`config.mk`:
```
export PLATFORM = ihp-sg13g2
export DESIGN_NAME = bnn_param_loader_flat
export DESIGN_NICKNAME = d
export VERILOG_FILES = /design/src/rtl/bnn_param_loader_if.sv /design/src/rtl/bnn_param_loader.sv /design/src/flat_wrapper.sv
export SDC_FILE = /design/constraint.sdc
export NUM_CORES = 1
export LEC_CHECK = 0
export ABC_AREA = 1
export BUFFER_PORTS_ARGS = -buffer_cell sg13g2_buf_4
export CORE_AREA = 18 18 127 130
export CTS_CLUSTER_DIAMETER = 60
export CTS_CLUSTER_SIZE = 4
export DETAILED_ROUTE_END_ITERATION = 8
export DIE_AREA = 0 0 145 148
export PLACE_DENSITY_LB_ADDON = 0.12
export SETUP_SLACK_MARGIN = 0.15
export SLEW_MARGIN = 15
export SYNTH_ARGS = -nofsm -noshare
export SYNTH_HDL_FRONTEND = slang
export SYNTH_SLANG_ARGS = --single-unit
```
`constraint.sdc`:
```
create_clock -name clk -period 3.1 [get_ports clk]
set_input_delay 0.155 -clock clk [delete_from_list [all_inputs] [get_ports clk]]
set_output_delay 0.155 -clock clk [all_outputs]
set_load 0.005 [all_outputs]
```
`src/rtl/bnn_param_loader_if.sv`:
```
// Byte handshake, serial chain drive and readback signals of the BNN parameter loader.
// The master side is the host plus the neuron chain; the slave side is the loader.
interface bnn_param_loader_if;
  logic       start;
  logic [7:0] data_in;
  logic       data_valid;
  logic       data_ready;
  logic       setup;
  logic       param_in;
  logic       param_out;
  logic [7:0] rd_data;
  logic       rd_valid;
  logic       busy;
  logic       done;

  modport master (
    output start, data_in, data_valid, param_out,
    input  data_ready, setup, param_in, rd_data, rd_valid, busy, done
  );

  modport slave (
    input  start, data_in, data_valid, param_out,
    output data_ready, setup, param_in, rd_data, rd_valid, busy, done
  );
endinterface

```
`src/rtl/bnn_param_loader.sv`:
```
// Serial transmitter for the neuron weight+bias chain: bytes in, MSB-first bits out,
// with the displaced chain contents returned as a readback byte stream.
module bnn_param_loader #(
  parameter int NEURONS   = 4,
  parameter int INPUTS    = 8,
  parameter int BIAS_BITS = 3
) (
  input  logic               clk,
  input  logic               rst_n,
  bnn_param_loader_if.slave  bus
);

  localparam int CHAIN_LEN = NEURONS * (INPUTS + BIAS_BITS);
  localparam int LW        = $clog2(CHAIN_LEN + 1);
  localparam logic [LW-1:0] CHAIN_LEN_L = LW'(CHAIN_LEN);
  localparam logic [LW-1:0] BYTE_BITS_L = LW'(8);

  typedef enum logic [2:0] {
    S_IDLE      = 3'd0,
    S_WAIT_BYTE = 3'd1,
    S_SHIFT     = 3'd2,
    S_FLUSH     = 3'd3,
    S_DONE      = 3'd4
  } state_e;

  state_e        state_q, state_d;
  logic [LW-1:0] bits_left_q, bits_left_d;
  logic [3:0]    nbits_q, nbits_d;
  logic [2:0]    bit_cnt_q, bit_cnt_d;
  logic [7:0]    tx_sh_q, tx_sh_d;
  logic [7:0]    rx_sh_q, rx_sh_d;
  logic [2:0]    rx_cnt_q, rx_cnt_d;
  logic [7:0]    rd_data_q, rd_data_d;
  logic          rd_valid_q, rd_valid_d;
  logic          setup_q;
  logic          param_in_q;
  logic          data_ready_q;
  logic          busy_q;
  logic          done_q;
  logic          accept_s;
  logic          last_bit_s;

  // Next-state, byte/bit bookkeeping and readback capture
  always_comb begin
    state_d     = state_q;
    bits_left_d = bits_left_q;
    nbits_d     = nbits_q;
    bit_cnt_d   = bit_cnt_q;
    tx_sh_d     = tx_sh_q;
    rx_sh_d     = rx_sh_q;
    rx_cnt_d    = rx_cnt_q;
    rd_data_d   = rd_data_q;
    rd_valid_d  = 1'b0;
    accept_s    = bus.data_valid & data_ready_q;
    last_bit_s  = ({1'b0, bit_cnt_q} == (nbits_q - 4'd1));

    // The chain moves on every setup edge, so the tail bit seen now is the one being lost.
    if (setup_q) begin
      rx_sh_d  = {rx_sh_q[6:0], bus.param_out};
      rx_cnt_d = rx_cnt_q + 3'd1;
      if (rx_cnt_q == 3'd7) begin
        rd_data_d  = {rx_sh_q[6:0], bus.param_out};
        rd_valid_d = 1'b1;
      end else begin
        rd_valid_d = 1'b0;
      end
    end else begin
      rx_sh_d  = rx_sh_q;
      rx_cnt_d = rx_cnt_q;
    end

    case (state_q)
      S_IDLE: begin
        if (bus.start) begin
          state_d     = S_WAIT_BYTE;
          bits_left_d = CHAIN_LEN_L;
          rx_sh_d     = 8'h00;
          rx_cnt_d    = 3'd0;
        end else begin
          state_d = S_IDLE;
        end
      end
      S_WAIT_BYTE: begin
        if (accept_s) begin
          tx_sh_d   = bus.data_in;
          bit_cnt_d = 3'd0;
          nbits_d   = (bits_left_q >= BYTE_BITS_L) ? 4'd8 : 4'(bits_left_q);
          state_d   = S_SHIFT;
        end else begin
          state_d = S_WAIT_BYTE;
        end
      end
      S_SHIFT: begin
        tx_sh_d   = {tx_sh_q[6:0], 1'b0};
        bit_cnt_d = bit_cnt_q + 3'd1;
        if (last_bit_s) begin
          bits_left_d = bits_left_q - LW'(nbits_q);
          state_d     = (bits_left_q == LW'(nbits_q)) ? S_FLUSH : S_WAIT_BYTE;
        end else begin
          state_d = S_SHIFT;
        end
      end
      S_FLUSH: begin
        // A chain length that is not a byte multiple leaves a partial byte, sent left-justified.
        if (rx_cnt_q != 3'd0) begin
          rd_data_d  = rx_sh_q << (4'd8 - {1'b0, rx_cnt_q});
          rd_valid_d = 1'b1;
        end else begin
          rd_valid_d = 1'b0;
        end
        rx_cnt_d = 3'd0;
        state_d  = S_DONE;
      end
      S_DONE: begin
        state_d = S_IDLE;
      end
      default: begin
        state_d = S_IDLE;
      end
    endcase
  end

  // State and registered outputs, the latter derived from the upcoming state
  always_ff @(posedge clk or negedge rst_n) begin
    if (!rst_n) begin
      state_q      <= S_IDLE;
      bits_left_q  <= '0;
      nbits_q      <= 4'd0;
      bit_cnt_q    <= 3'd0;
      tx_sh_q      <= 8'h00;
      rx_sh_q      <= 8'h00;
      rx_cnt_q     <= 3'd0;
      rd_data_q    <= 8'h00;
      rd_valid_q   <= 1'b0;
      setup_q      <= 1'b0;
      param_in_q   <= 1'b0;
      data_ready_q <= 1'b0;
      busy_q       <= 1'b0;
      done_q       <= 1'b0;
    end else begin
      state_q      <= state_d;
      bits_left_q  <= bits_left_d;
      nbits_q      <= nbits_d;
      bit_cnt_q    <= bit_cnt_d;
      tx_sh_q      <= tx_sh_d;
      rx_sh_q      <= rx_sh_d;
      rx_cnt_q     <= rx_cnt_d;
      rd_data_q    <= rd_data_d;
      rd_valid_q   <= rd_valid_d;
      setup_q      <= (state_d == S_SHIFT);
      param_in_q   <= (state_d == S_SHIFT) ? tx_sh_d[7] : 1'b0;
      data_ready_q <= (state_d == S_WAIT_BYTE);
      busy_q       <= (state_d == S_WAIT_BYTE) || (state_d == S_SHIFT) ||
                      (state_d == S_FLUSH);
      done_q       <= (state_d == S_DONE);
    end
  end

  assign bus.setup      = setup_q;
  assign bus.param_in   = param_in_q;
  assign bus.data_ready = data_ready_q;
  assign bus.rd_data    = rd_data_q;
  assign bus.rd_valid   = rd_valid_q;
  assign bus.busy       = busy_q;
  assign bus.done       = done_q;

endmodule

```
`src/flat_wrapper.sv`:
```
// flat-port wrapper written by rule: the top's interface ports become plain ports
module bnn_param_loader_flat 
#(
  parameter int NEURONS   = 4,
  parameter int INPUTS    = 8,
  parameter int BIAS_BITS = 3
)
  (clk, rst_n, bus_start, bus_data_in, bus_data_valid, bus_param_out, bus_data_ready, bus_setup, bus_param_in, bus_rd_data, bus_rd_valid, bus_busy, bus_done);
  bnn_param_loader_if bus_i ();
  input  logic clk;
  input  logic rst_n;
  input wire logic [$bits(bus_i.start)-1:0] bus_start;
  input wire logic [$bits(bus_i.data_in)-1:0] bus_data_in;
  input wire logic [$bits(bus_i.data_valid)-1:0] bus_data_valid;
  input wire logic [$bits(bus_i.param_out)-1:0] bus_param_out;
  output wire logic [$bits(bus_i.data_ready)-1:0] bus_data_ready;
  output wire logic [$bits(bus_i.setup)-1:0] bus_setup;
  output wire logic [$bits(bus_i.param_in)-1:0] bus_param_in;
  output wire logic [$bits(bus_i.rd_data)-1:0] bus_rd_data;
  output wire logic [$bits(bus_i.rd_valid)-1:0] bus_rd_valid;
  output wire logic [$bits(bus_i.busy)-1:0] bus_busy;
  output wire logic [$bits(bus_i.done)-1:0] bus_done;
  assign bus_i.start = bus_start;
  assign bus_i.data_in = bus_data_in;
  assign bus_i.data_valid = bus_data_valid;
  assign bus_i.param_out = bus_param_out;
  assign bus_data_ready = bus_i.data_ready;
  assign bus_setup = bus_i.setup;
  assign bus_param_in = bus_i.param_in;
  assign bus_rd_data = bus_i.rd_data;
  assign bus_rd_valid = bus_i.rd_valid;
  assign bus_busy = bus_i.busy;
  assign bus_done = bus_i.done;
  bnn_param_loader #(.NEURONS(NEURONS), .INPUTS(INPUTS), .BIAS_BITS(BIAS_BITS)) u_core (.clk(clk), .rst_n(rst_n), .bus(bus_i));
endmodule
```
==> Word-level counts from Yosys, hierarchy flattened <==
Index checks and enable logic that the tools add are counted.
{ "word_totals": {"register_bits": 49, "inputBits": 13, "out_inout_bits": 14, "word_cells": 73} }
{ "classes": {"add_sub_neg": 5, "magnitude_cmp": 1, "n_eq_ne": 13, "n_shift": 1, "mux": 28, "n_bitwise": 1, "reduce_logical": 9} }
{ "op_table": {"columns": ["op", "n"], "rows": [
  ["8-bit 2-to-1 mux", 8],
  ["8-bit one-hot mux with 2 select lines", 1],
  ["3-bit by 2-bit == test with 1-bit output (second input constant)", 4],
  ["3-bit 2-to-1 mux", 4],
  ["6-bit 2-to-1 mux", 2],
  ["3-bit one-hot mux with 2 select lines", 2],
  ["3-bit one-hot mux with 4 select lines", 1],
  ["6-bit one-hot mux with 2 select lines", 1],
  ["8-bit by 4-bit left shift with 8-bit output", 1],
  ["3-bit by 1-bit adder with 3-bit output (second input constant)", 2],
  ["3-bit by 1-bit == test with 1-bit output (second input constant)", 2],
  ["3-bit == test (second input constant)", 2],
  ["6-bit by 4-bit == test with 1-bit output", 1],
  ["6-bit by 4-bit >= comparator with 1-bit output (second input constant)", 1],
  ["1-bit 2-to-1 mux", 6],
  ["6-bit by 4-bit subtractor with 6-bit output", 1],
  ["3-bit by 4-bit == test with 1-bit output", 1],
  ["2-bit 2-to-1 mux", 2],
  ["4-bit 2-to-1 mux", 1],
  ["2-bit by 1-bit != test with 1-bit output (second input constant)", 2],
  ["2-bit AND reduction", 2],
  ["2-bit nonzero test", 2],
  ["4-bit by 1-bit subtractor with 4-bit output (second input constant)", 1],
  ["4-bit by 3-bit subtractor with 4-bit output (first input constant)", 1],
  ["other kinds (6)", 7]
]} }

==> Logic depth before layout (Yosys ltp) <==
Gate-level depths: netlist of the first run.
{ "depth": {"word_depth": 7, "depth_mapped": 11, "mapped_depth_nobuf": 11} }

==> Worst setup path after synthesis of the first run <==
Ideal clock, no wire load.
{ "synth_timing": {"path_type": "register to register", "startpoint": "register u_core.nbits_q[1]", "endpoint": "register u_core.bits_left_q[3]", "setup_time_ns": 0.122, "arrival_time_ns": 0.878, "t_required_ns": 2.978, "setup_slack_ns": 2.100, "stages_incl_launch_ff": 11, "path_buffers": 0, "synth_period_minus_slack_ns": 1.000, "path_cell_list": "dfrbpq_1 nor2_1 nand2_1 nand2b_1 nor2b_1 nor2_1 nand3_1 nand2_2 inv_1 nand2_1 nand2_1"} }
{ "synth_between": {"elab_chain_cells": 4, "word_cells_on_any_way": 7, "classes_between": "add/sub: 2; eq/ne: 2; mux: 2; reduce/logical: 1"} }
{ "synth_rtl": {"columns": ["element", "line_no", "rtl"], "rows": [
  ["from (decl)", "bnn_param_loader.sv:28", "logic [3:0] nbits_q, nbits_d;"],
  ["from (signal assigned)", "bnn_param_loader.sv:143", "nbits_q <= nbits_d;"],
  ["4-bit by 1-bit subtractor with 4-bit output", "bnn_param_loader.sv:55", "last_bit_s = ({1'b0, bit_cnt_q} == (nbits_q - 4'd1));"],
  ["3-bit by 4-bit == test with 1-bit output", "bnn_param_loader.sv:55", null],
  ["2-bit by 1-bit != test with 1-bit output (no line)", null, null],
  ["3-bit AND reduction (no line)", null, null],
  ["to (signal assigned)", "bnn_param_loader.sv:142", "bits_left_q <= bits_left_d;"],
  ["to (decl)", "bnn_param_loader.sv:27", "logic [LW-1:0] bits_left_q, bits_left_d;"]
]} }
Several ways; a longest one is shown, not always the timed one. The select of a mux whose other input is x is not followed.
A chain may end at the register's enable or synchronous reset.

==> results of run 1 <==
sequential cells by signal (all words and copies together) (netlist names):
| name | flops |
|---|---|
| u_core.bus.data_ready | 1 |
| u_core.bus.rd_valid | 1 |
| u_core.rx_cnt_q | 3 |
| u_core.bus.param_in | 1 |
| u_core.tx_sh_q | 8 |
| u_core.bits_left_q | 6 |
| u_core.bus.rd_data | 8 |
| u_core.bus.busy | 1 |
| u_core.bus.setup | 1 |
| u_core.bus.done | 1 |
| u_core.bit_cnt_q | 3 |
| u_core.state_q | 2 |
| u_core.rx_sh_q | 8 |
| u_core.nbits_q | 4 |
area by class of cell:
type                    instances  share of cell area
flip-flops and latches         48               0.456
multi-input cells             224               0.371
repair buffers                 40              0.0930
inverters                      50              0.0542
clock buffers                   9              0.0254
cell families after synthesis:
logic type / Yosys count
xor gates and xnor gates: 8
and+or+nand+nor: 152
buffers and inverters: 55
AOI/OAI and AO/OA: 64
DFF: 48
tightest hold or removal path: cells and delay by family:
kind,cells,cell delay (ns)
AO/OA/AOI/OAI,1,0.04
buffers and inverters,1,0.06
AND/OR/NAND/NOR,1,0.04
through the flow:
stage | power [mW] | area (um^2) | instances
floorplan | 1.56 | 4580 | 327
global placement | 1.77 | 5020 | 362
detailed placement | 1.76 | 5020 | 362
CTS | 2.01 | 5150 | 371
global route | 2.13 | 5150 | 371
finish | 1.99 | 5150 | 371
how the worst min path moves through the flow:
stage	start	endpoint	slack, ns	depth (start not counted)
after floorplan	rst_n	u_core.bit_cnt_q[0]	0.25	0
after global placement	u_core.bus.rd_data[7]	u_core.bus.rd_data[7]	0.29	2
after detailed placement	u_core.bus.rd_data[7]	u_core.bus.rd_data[7]	0.29	2
after CTS	bus_param_out	u_core.bus.rd_data[0]	0.08	3
after global routing	bus_data_in[0]	u_core.tx_sh_q[0]	0.07	3
final	bus_param_out	u_core.bus.rd_data[0]	0.09	3
power by group through the flow:
stage / clock network (mW) / logic, mW / registers, mW
after floorplan: 0 / 0.393 / 1.16
after global placement: 0 / 0.578 / 1.19
after detailed placement: 0 / 0.573 / 1.19
after CTS: 0.252 / 0.580 / 1.18
after global routing: 0.274 / 0.665 / 1.19
final: 0.241 / 0.571 / 1.18
metal layers:
layer	track usage	vias up
Metal1	-	1162
Metal2	0.130	937
Metal3	0.0961	21
Metal4	0	0
Metal5	0	-
cell usage in the layout (no fill, tap or decap):
cell type,synthesis,routed
buf_1,3,14
nor2_2,2,2
nor3_1,7,7
nand4_1,1,1
nor2_1,44,44
inv_2,1,1
a22oi_1,11,11
buf_4,0,35
nand2b_1,5,5
a21oi_1,19,19
xor2_1,3,3
a221oi_1,1,1
nand2_2,4,4
o21ai_1,33,33
inv_4,1,1
nor3_2,1,1
xnor2_1,5,5
nand3_1,9,9
nor2b_1,7,7
dfrbpq_1,48,48
nand2_1,72,72
inv_1,48,48
==> out/metrics.csv, run 1 <==
metric,value,unit
synth_compound_area_frac,0.132,
clock.fmax,731,MHz
synth_area_leaders,"dfrbpq_1 (51%), nand2_1 (11%), nor2_1 (7.0%), o21ai_1 (6.5%), inv_1 (5.7%)",
cts_buffers,9,
clkLatencyLatePin,0.24,ns
numPortBuffers,26,
boundaryPins,27,
leakagePower,436,nW
path_buf_inv,2,
internal_power,1.43,mW
critPathLaunchType,flip-flop,
combPwrFrac,0.287,
ys_top_cells_by_count,"nand2_1 (72), dfrbpq_1 (48), inv_1 (48)",
drive_gt1_frac,0.119,
worstPathArrival,1.48,ns
chipWidth,145,um
start_util,0.385,
min_period,1.37,ns
ys_seq_area_frac,0.513,
worst_pin_slew,0.332,ns
taps,0,
wl_metal4,85,um
crit_path_frequent_cell,nand2_2,
dieHeight,148,um
path_cells,"nor2_1, nand2_2, inv_1, nand3_1, nand2_2, buf_1, nand2_1, o21ai_1",
synth_area,4580,um^2
cp.required,3.21,ns
yosys.area_share.xor_xnor,0.0253,
multi_input_area,1910,um^2
syn2layout_area_growth,12.4,%
insertedDiodeCount,0,
endpoint_kind,flip-flop,
yosysTopAreaCell,dfrbpq_1,
grt_pass1_vias,2293,
p_clk_frac,0.121,
register_area,2350,um^2
timing.rr.end,u_core.bits_left_q[2],
drt_iter0_drc,118,
cp_max_fo,8,
hold_viol_final,0,
fp.coreArea,11900,um^2
ctsHoldBuffers,0,
grt_max_degree,9,
synthMuxAreaShare,0,
via_count,2120,
yosysMostFrequentCell,nand2_1,
pre_cts_ws,1.73,ns
drc,0,
highest_layer,Metal4,
tns,0,ns
post_drt_wl_per_cell,21.3,um
fin_util,0.433,
cp_num_cells,8,
yosysUniqueCellTypes,22,
ant_nets,0,
yosys_most_used_dff,dfrbpq_1,
synth_comb_area_leader,simple AND/OR/NAND/NOR gates,
antenna_found_initial,0,
place_congestion,0.487,
synth_seq_cells,48,
r2r_setup_slack,1.73,ns
finalNetCount,386,
cts_setup_buffers,0,
reg2reg_from,u_core.bus.done,
clk_path_buf_depth,2,
cts_resized,0,
critPathKind,reg2reg,
cp_slowest_cell,dfrbpq_1,
dp_hpwl,6.13,mm
htreeDepth,3,
wl_metal3,4.02,mm
clock-root-buffer,buf_4,
cpLargestDelayFamily,simple AND/OR/NAND/NOR gates,
outcome,completed,
hold_path_class,in2reg,
drt-pass1-iter-count,4,
cts_tree,built,
period_share,0.441,
cts_sinks,48,
max-cap-violations,0,
peakVddDrop,8910,uV
wirelength,7.89,mm
power.switching,0.552,mW
hold_slack,0.0912,ns
critPathMaxStageDelay,0.21,ns
startpoint,u_core.bus.done,
switching_share,0.278,
synth_area_per_cell,14.0,um^2
grt_first_pass_wirelength,13.5,mm
ys_warn_count,1,
rows,29,
synth_top_area_frac,0.513,
grtUsageTotal,0.0555,
cts.clk_slew.worst_paths,0.05,ns
synthSimpleGateAreaFrac,0.259,
slew_violations,0,
setup_slack,1.73,ns
fillers,769,
power_frac_seq,0.592,
gr-total-overflow,0,
metal2_length,3.78,mm
via_per_inst,5.71,
r2r_cells,8,
powerDensity,386,nW/um^2
rsz0062_at_grt,false,
synth_fp_nets,340,
die_area,21500,um^2
syn-instance-count,327,
fin_worst_skew,0.00765,ns
setup_viol_count_final,0,
crit_end,u_core.bits_left_q[2],
fanout_violations,0,
relSlewSlack,0.868,
No activity file was read; power rests on OpenSTA's default activity.
==> inputs of run 2 (changes only) <==
==> constraint.sdc (replaced) <==
create_clock -name clk -period 1.2 [get_ports clk]
set_input_delay 0.06 -clock clk [delete_from_list [all_inputs] [get_ports clk]]
set_output_delay 0.06 -clock clk [all_outputs]
set_load 0.005 [all_outputs]
==> run 2 against run 1 <==
Non-clock buffer count grew 29. First-iteration DRC count down 12%. Largest power group unchanged. Critical path depth did not move. Combinational power grew to 3.2 times the previous value.
==> out/metrics.csv, run 2 (same netlist as run 1, synthesis figures left out) <==
metric,value,unit,change
outcome,completed,,
cts_sinks,48,,unchanged
clock.fmax,943,MHz,+29%
crit_path_frequent_cell,nand2_2,,
layout_common_cells,"nand2_1 (61), inv_1 (43), dfrbpq_1 (43)",,
clock-root-buffer,buf_4,,
relSlewSlack,0.916,,+0.0484
critPathLaunchType,flip-flop,,
peakVddDrop,11800,uV,+32%
cp.required,1.30,ns,-1.91 ns
cts_buffers,9,,unchanged
start_util,0.385,,unchanged
grtUsageTotal,0.0563,,+0.000748
syn2layout_area_growth,21.5,%,
p_clk_frac,0.114,,-0.007
power.switching,1.53,mW,+180%
grt_max_degree,9,,unchanged
hold_path_class,in2reg,,
drt-pass1-iter-count,4,,unchanged
critPathKind,reg2reg,,
wirelength,8.30,mm,+5.2%
leakagePower,417,nW,-4.4%
chipWidth,145,um,unchanged
switching_share,0.280,,+0.00238
tns,0,ns,unchanged
grt_pass1_vias,2322,,+1.3%
worstPathArrival,1.16,ns,-0.32 ns
power_frac_seq,0.556,,-0.036
clkLatencyLatePin,0.23,ns,about the same
final_common_cell,nand2_1,,
max-cap-violations,0,,unchanged
path_cells,"buf_8, buf_1, xor2_1, nor3_2, a21oi_2, nand2_2, nand2_2, nor3_1",,
ant_nets,0,,unchanged
rsz0062_at_grt,true,,
antenna_found_initial,0,,unchanged
rows,29,,unchanged
worst_pin_slew,0.211,ns,-0.121 ns
internal_power,3.92,mW,+170%
drive_gt1_frac,0.225,,+0.106
insertedDiodeCount,0,,unchanged
post_drt_wl_per_cell,20.8,um,-2.4%
gr-total-overflow,0,,unchanged
final-instance-count-excl-fill,400,,+7.8%
dp_hpwl,6.23,mm,+1.6%
place_congestion,0.489,,+0.25%
setup_viol_count_final,0,,unchanged
combPwrFrac,0.330,,+0.043
dpl.cell_count,379,,+4.7%
cp_slowest_cell,dfrbpq_2,,
taps,0,,unchanged
htreeDepth,3,,unchanged
cts.clk_slew.worst_paths,0.05,ns,about the same
numPortBuffers,26,,unchanged
boundaryPins,27,,unchanged
slew_violations,0,,unchanged
hold_viol_final,0,,unchanged
die_area,21500,um^2,unchanged
period_share,0.884,,+0.443
endpoint_kind,flip-flop,,
cp_max_fo,4,,-4
finalNetCount,415,,+7.5%
drt_iter0_drc,104,,-12%
powerDensity,978,nW/um^2,+150%
clk_path_buf_depth,2,,unchanged
drc,0,,unchanged
critPathMaxStageDelay,0.21,ns,about the same
cts_tree,built,,
via_count,2274,,+7.3%
dieHeight,148,um,unchanged
via_per_inst,5.69,,-0.51%
min_period,1.06,ns,-0.306 ns
fanout_violations,0,,unchanged
fin_worst_skew,0.00607,ns,-0.00159 ns
grt_first_pass_wirelength,13.7,mm,+1.9%
fp.coreArea,11900,um^2,unchanged
## run 2: cell count changes in the layout (fill, tap and decap cells not counted), sizes merged
cell         before  now
dlygate4sd3       0    2
buf              49   76
## run 2: path summary, 6_finish.rpt
check                                            from                    end  slack, ns  cells after the start
worst max register to register      u_core.nbits_q[1]    u_core.bus.param_in       0.14                      8
worst max-delay path                u_core.nbits_q[1]    u_core.bus.param_in       0.14                      8
min in group asynchronous                       rst_n      u_core.rx_sh_q[1]       0.17                      2
worst min register to register  u_core.bus.rd_data[7]  u_core.bus.rd_data[7]       0.30                      2
worst min-delay path                   bus_data_in[2]      u_core.tx_sh_q[2]       0.04                      3
max in group asynchronous                       rst_n      u_core.tx_sh_q[5]       0.71                      3
## run 2: area by class of cell
| class | count | area, um^2 |
|---|---|---|
| flip-flops and latches | 48 | 2360 |
| repair buffers | 69 | 795 |
| fillers | 749 | 6320 |
| inverters | 50 | 288 |
| multi-input cells | 224 | 1990 |
| clock buffers | 9 | 131 |
## run 2: power groups by stage
stage | combinational [mW] | sequential (mW) | clock, mW
after floorplan | 1.01 | 3.00 | 0
final | 1.80 | 3.03 | 0.622
after global routing | 2.05 | 3.07 | 0.707
after detailed placement | 1.56 | 3.05 | 0
after CTS | 1.60 | 3.02 | 0.644
after global placement | 1.56 | 3.04 | 0
## run 2: what timing repair did
action | CTS | global route
endpoints found under the hold margin | 2 | 0
hold buffers | 2 | 0
gates resized for setup | 15 | 32
setup endpoints to repair | 22 | 35
pin swaps | 3 | 9
setup buffers | 0 | 10
## run 2: worst max-delay path: cells and delay by family, from the launching register on
kind                      cells  cell delay [ns]
xor gates and xnor gates      1             0.13
AOI/OAI and AO/OA             1             0.08
buffers and inverters         2             0.15
and+or+nand+nor               4             0.37
DFF                           1             0.21
## run 2: routing by layer
metal / track usage / routed length (um) / vias up
Metal1: - / - / 1227
Metal2: 0.125 / 3980 / 1015
Metal3: 0.102 / 4210 / 26
Metal4: 0 / 103 / 6
Metal5: 0 / 14 / -
## run 2: through the flow
| step | utilization | setup slack, ns | hold slack (ns) | power, mW | instance area (um^2) |
|---|---|---|---|---|---|
| 2_1_floorplan | - | 0.200 | 0.157 | 4.02 | 4580 |
| 3_3_place_gp | 0.433 | 0.0974 | 0.228 | 4.60 | 5150 |
| 3_5_place_dp | 0.433 | 0.0919 | 0.229 | 4.61 | 5150 |
| 4_1_cts | 0.452 | 0.146 | 0.0230 | 5.26 | 5370 |
| 5_1_grt | 0.468 | 0.0336 | 0.0136 | 5.83 | 5570 |
| 6_report | 0.468 | 0.139 | 0.0358 | 5.45 | 5570 |
==> inputs of run 3 (changes only) <==
--- a/config.mk
+++ b/config.mk
@@ -9,7 +9,7 @@
 export BUFFER_PORTS_ARGS = -buffer_cell sg13g2_buf_4
 export CORE_AREA = 18 18 127 130
 export CTS_CLUSTER_DIAMETER = 60
-export CTS_CLUSTER_SIZE = 4
+export CTS_CLUSTER_SIZE = 6
 export DETAILED_ROUTE_END_ITERATION = 8
 export DIE_AREA = 0 0 145 148
 export PLACE_DENSITY_LB_ADDON = 0.12
==> constraint.sdc (replaced) <==
create_clock -name clk -period 1.1 [get_ports clk]
set_input_delay 0.055 -clock clk [delete_from_list [all_inputs] [get_ports clk]]
set_output_delay 0.055 -clock clk [all_outputs]
set_load 0.005 [all_outputs]
==> run 3 against run 2 <==
Combinational power increased by 22%. Power grew 15%. Die area unchanged. Critical endpoint unchanged. Maximum frequency up 0.39%. Sequential share of layout area decreased by 2.2 points. Via count up 2.3%. Clock skew is 0.0023 ns lower. Cell area is 5.5% higher.
==> out/metrics.csv, run 3 (same netlist as run 1, synthesis figures left out) <==
metric,value,unit,change
boundaryPins,27,,unchanged
critPathKind,reg2reg,,
place_congestion,0.484,,-0.84%
gr-total-overflow,0,,unchanged
peakVddDrop,21800,uV,+85%
outcome,completed,,
dieHeight,148,um,unchanged
ant_nets,0,,unchanged
endpoint_kind,flip-flop,,
wirelength,8.38,mm,+0.93%
chipWidth,145,um,unchanged
numPortBuffers,26,,unchanged
period_share,0.961,,+0.0766
cp_slowest_cell,dfrbpq_2,,
syn2layout_area_growth,28.3,%,
cts.clk_slew.worst_paths,0.05,ns,about the same
post_drt_wl_per_cell,19.6,um,-5.7%
clock.fmax,946,MHz,+0.39%
drt_iter0_drc,101,,-2.9%
cp.required,1.22,ns,-0.08 ns
slew_violations,0,,unchanged
critPathLaunchType,flip-flop,,
clkLatencyLatePin,0.23,ns,about the same
post_dp_cell_area,5210,um^2,+1.1%
fin_worst_skew,0.00372,ns,-0.00235 ns
path_cells,"buf_1, xnor2_1, inv_1, nand2_1, nand2_2, nand3_1, nand3_1, buf_4, buf_1, nor3_2",,
rows,29,,unchanged
drc,0,,unchanged
cts_sinks,48,,unchanged
hold_viol_final,0,,unchanged
hold_slack,0.0229,ns,-0.0128 ns
fanout_violations,0,,unchanged
relSlewSlack,0.911,,-0.00443
rsz0062_at_grt,true,,
grt_pass1_vias,2393,,+3.1%
clock-root-buffer,buf_4,,
dp_hpwl,6.22,mm,about the same
taps,0,,unchanged
die_area,21500,um^2,unchanged
insertedDiodeCount,0,,unchanged
via_per_inst,5.43,,-4.4%
worst_pin_slew,0.222,ns,+0.0111 ns
hold_path_class,in2reg,,
max-cap-violations,0,,unchanged
fp.coreArea,11900,um^2,unchanged
leakagePower,400,nW,-4.0%
clk_path_buf_depth,2,,unchanged
htreeDepth,3,,unchanged
layout_common_cells,"nand2_1 (59), buf_1 (46), dfrbpq_1 (42)",,
grt_first_pass_wirelength,13.7,mm,-0.20%
wl_metal4,31,um,-70%
via_count,2326,,+2.3%
cts_tree,built,,
final-instance-count-excl-fill,428,,+7.0%
grtUsageTotal,0.0559,,-0.000421
dpl.cell_count,383,,+1.1%
fin_area,5880,um^2,+5.5%
grt_max_degree,9,,unchanged
wl_metal3,4.26,mm,+1.2%
tns,0,ns,unchanged
cts_buffers,9,,unchanged
final_common_cell,nand2_1,,
start_util,0.385,,unchanged
finalNetCount,436,,+5.1%
cp_max_fo,4,,unchanged
metal2_length,4.08,mm,+2.6%
path_buf_inv,4,,+2
worstPathArrival,1.18,ns,+0.02 ns
min_period,1.06,ns,-0.00415 ns
drt-pass1-iter-count,4,,unchanged
cpLargestDelayFamily,simple AND/OR/NAND/NOR gates,,
drive_gt1_frac,0.278,,+0.0530
powerDensity,1070,nW/um^2,+9.2%
setup_viol_count_final,0,,unchanged
antenna_found_initial,0,,unchanged
critPathMaxStageDelay,0.20,ns,about the same
[run 3: changes by cell type in the layout (fill, tap and decap cells not counted), moves of 3 or more]
cell,previous run,this run
buf_2,9,15
inv_2,6,10
nor2_2,9,15
nor2_1,37,31
nor2b_2,0,3
inv_1,43,38
nor2b_1,7,4
buf_1,26,46
[run 3: report_power, final]
part / internal (mW) / total (mW) / switching (mW)
Clock: 0.372 / 0.773 / 0.400
Combinational: 1.03 / 2.19 / 1.17
Sequential: 3.08 / 3.31 / 0.229
[run 3: what timing repair did]
action	4_1_cts	5_1_grt
gates resized for setup	22	47
pin swaps	6	19
endpoints found under the setup margin	38	43
endpoints found under the hold margin	2	0
setup buffers	11	16
hold buffers	2	0
[run 3: cell type report]
| cell class | count | area, um^2 |
|---|---|---|
| Clock buffer | 16 | 181 |
| Sequential cell | 48 | 2360 |
| Timing Repair Buffer | 90 | 973 |
| Multi-Input combinational cell | 224 | 2060 |
| Inverter | 50 | 301 |
| Fill cell | 743 | 6010 |
[run 3: path summary, 6_finish.rpt]
| path | slack, ns | endpoint | depth (start not counted) | start |
|---|---|---|---|---|
| min reg2reg | 0.30 | u_core.bus.rd_data[7] | 2 | u_core.bus.rd_data[7] |
| min | 0.02 | u_core.tx_sh_q[6] | 3 | bus_data_in[6] |
| max | 0.04 | u_core.bus.param_in | 10 | u_core.nbits_q[1] |
| min in group asynchronous | 0.03 | u_core.rx_sh_q[3] | 1 | rst_n |
| max in group asynchronous | 0.67 | u_core.tx_sh_q[0] | 3 | rst_n |
| max reg2reg | 0.04 | u_core.bus.param_in | 10 | u_core.nbits_q[1] |
[run 3: metal layers]
metal	vias to the layer above	share of wire	GRT usage
Metal5	-	0.00072	0
Metal4	2	0.0037	0
Metal3	14	0.51	0.101
Metal2	1035	0.49	0.125
Metal1	1275	-	-
[run 3: stage by stage]
stage | util | worst slack, ns | power [mW]
finish | 0.494 | 0.0434 | 6.28
global route | 0.494 | -0.0487 | 6.70
CTS | 0.468 | 0.0413 | 5.99
detailed placement | 0.438 | 0.00211 | 5.10
global placement | 0.438 | 0.0376 | 5.10
floorplan | - | 0.119 | 4.39
[run 3: worst register-to-register path: stages, from the launching register on]
cell,delay [ns]
dfrbpq_2,0.20
buf_1,0.08
xnor2_1,0.10
inv_1,0.04
nand2_1,0.06
nand2_2,0.04
nand3_1,0.13
nand3_1,0.07
buf_4,0.11
buf_1,0.08
nor3_2,0.03
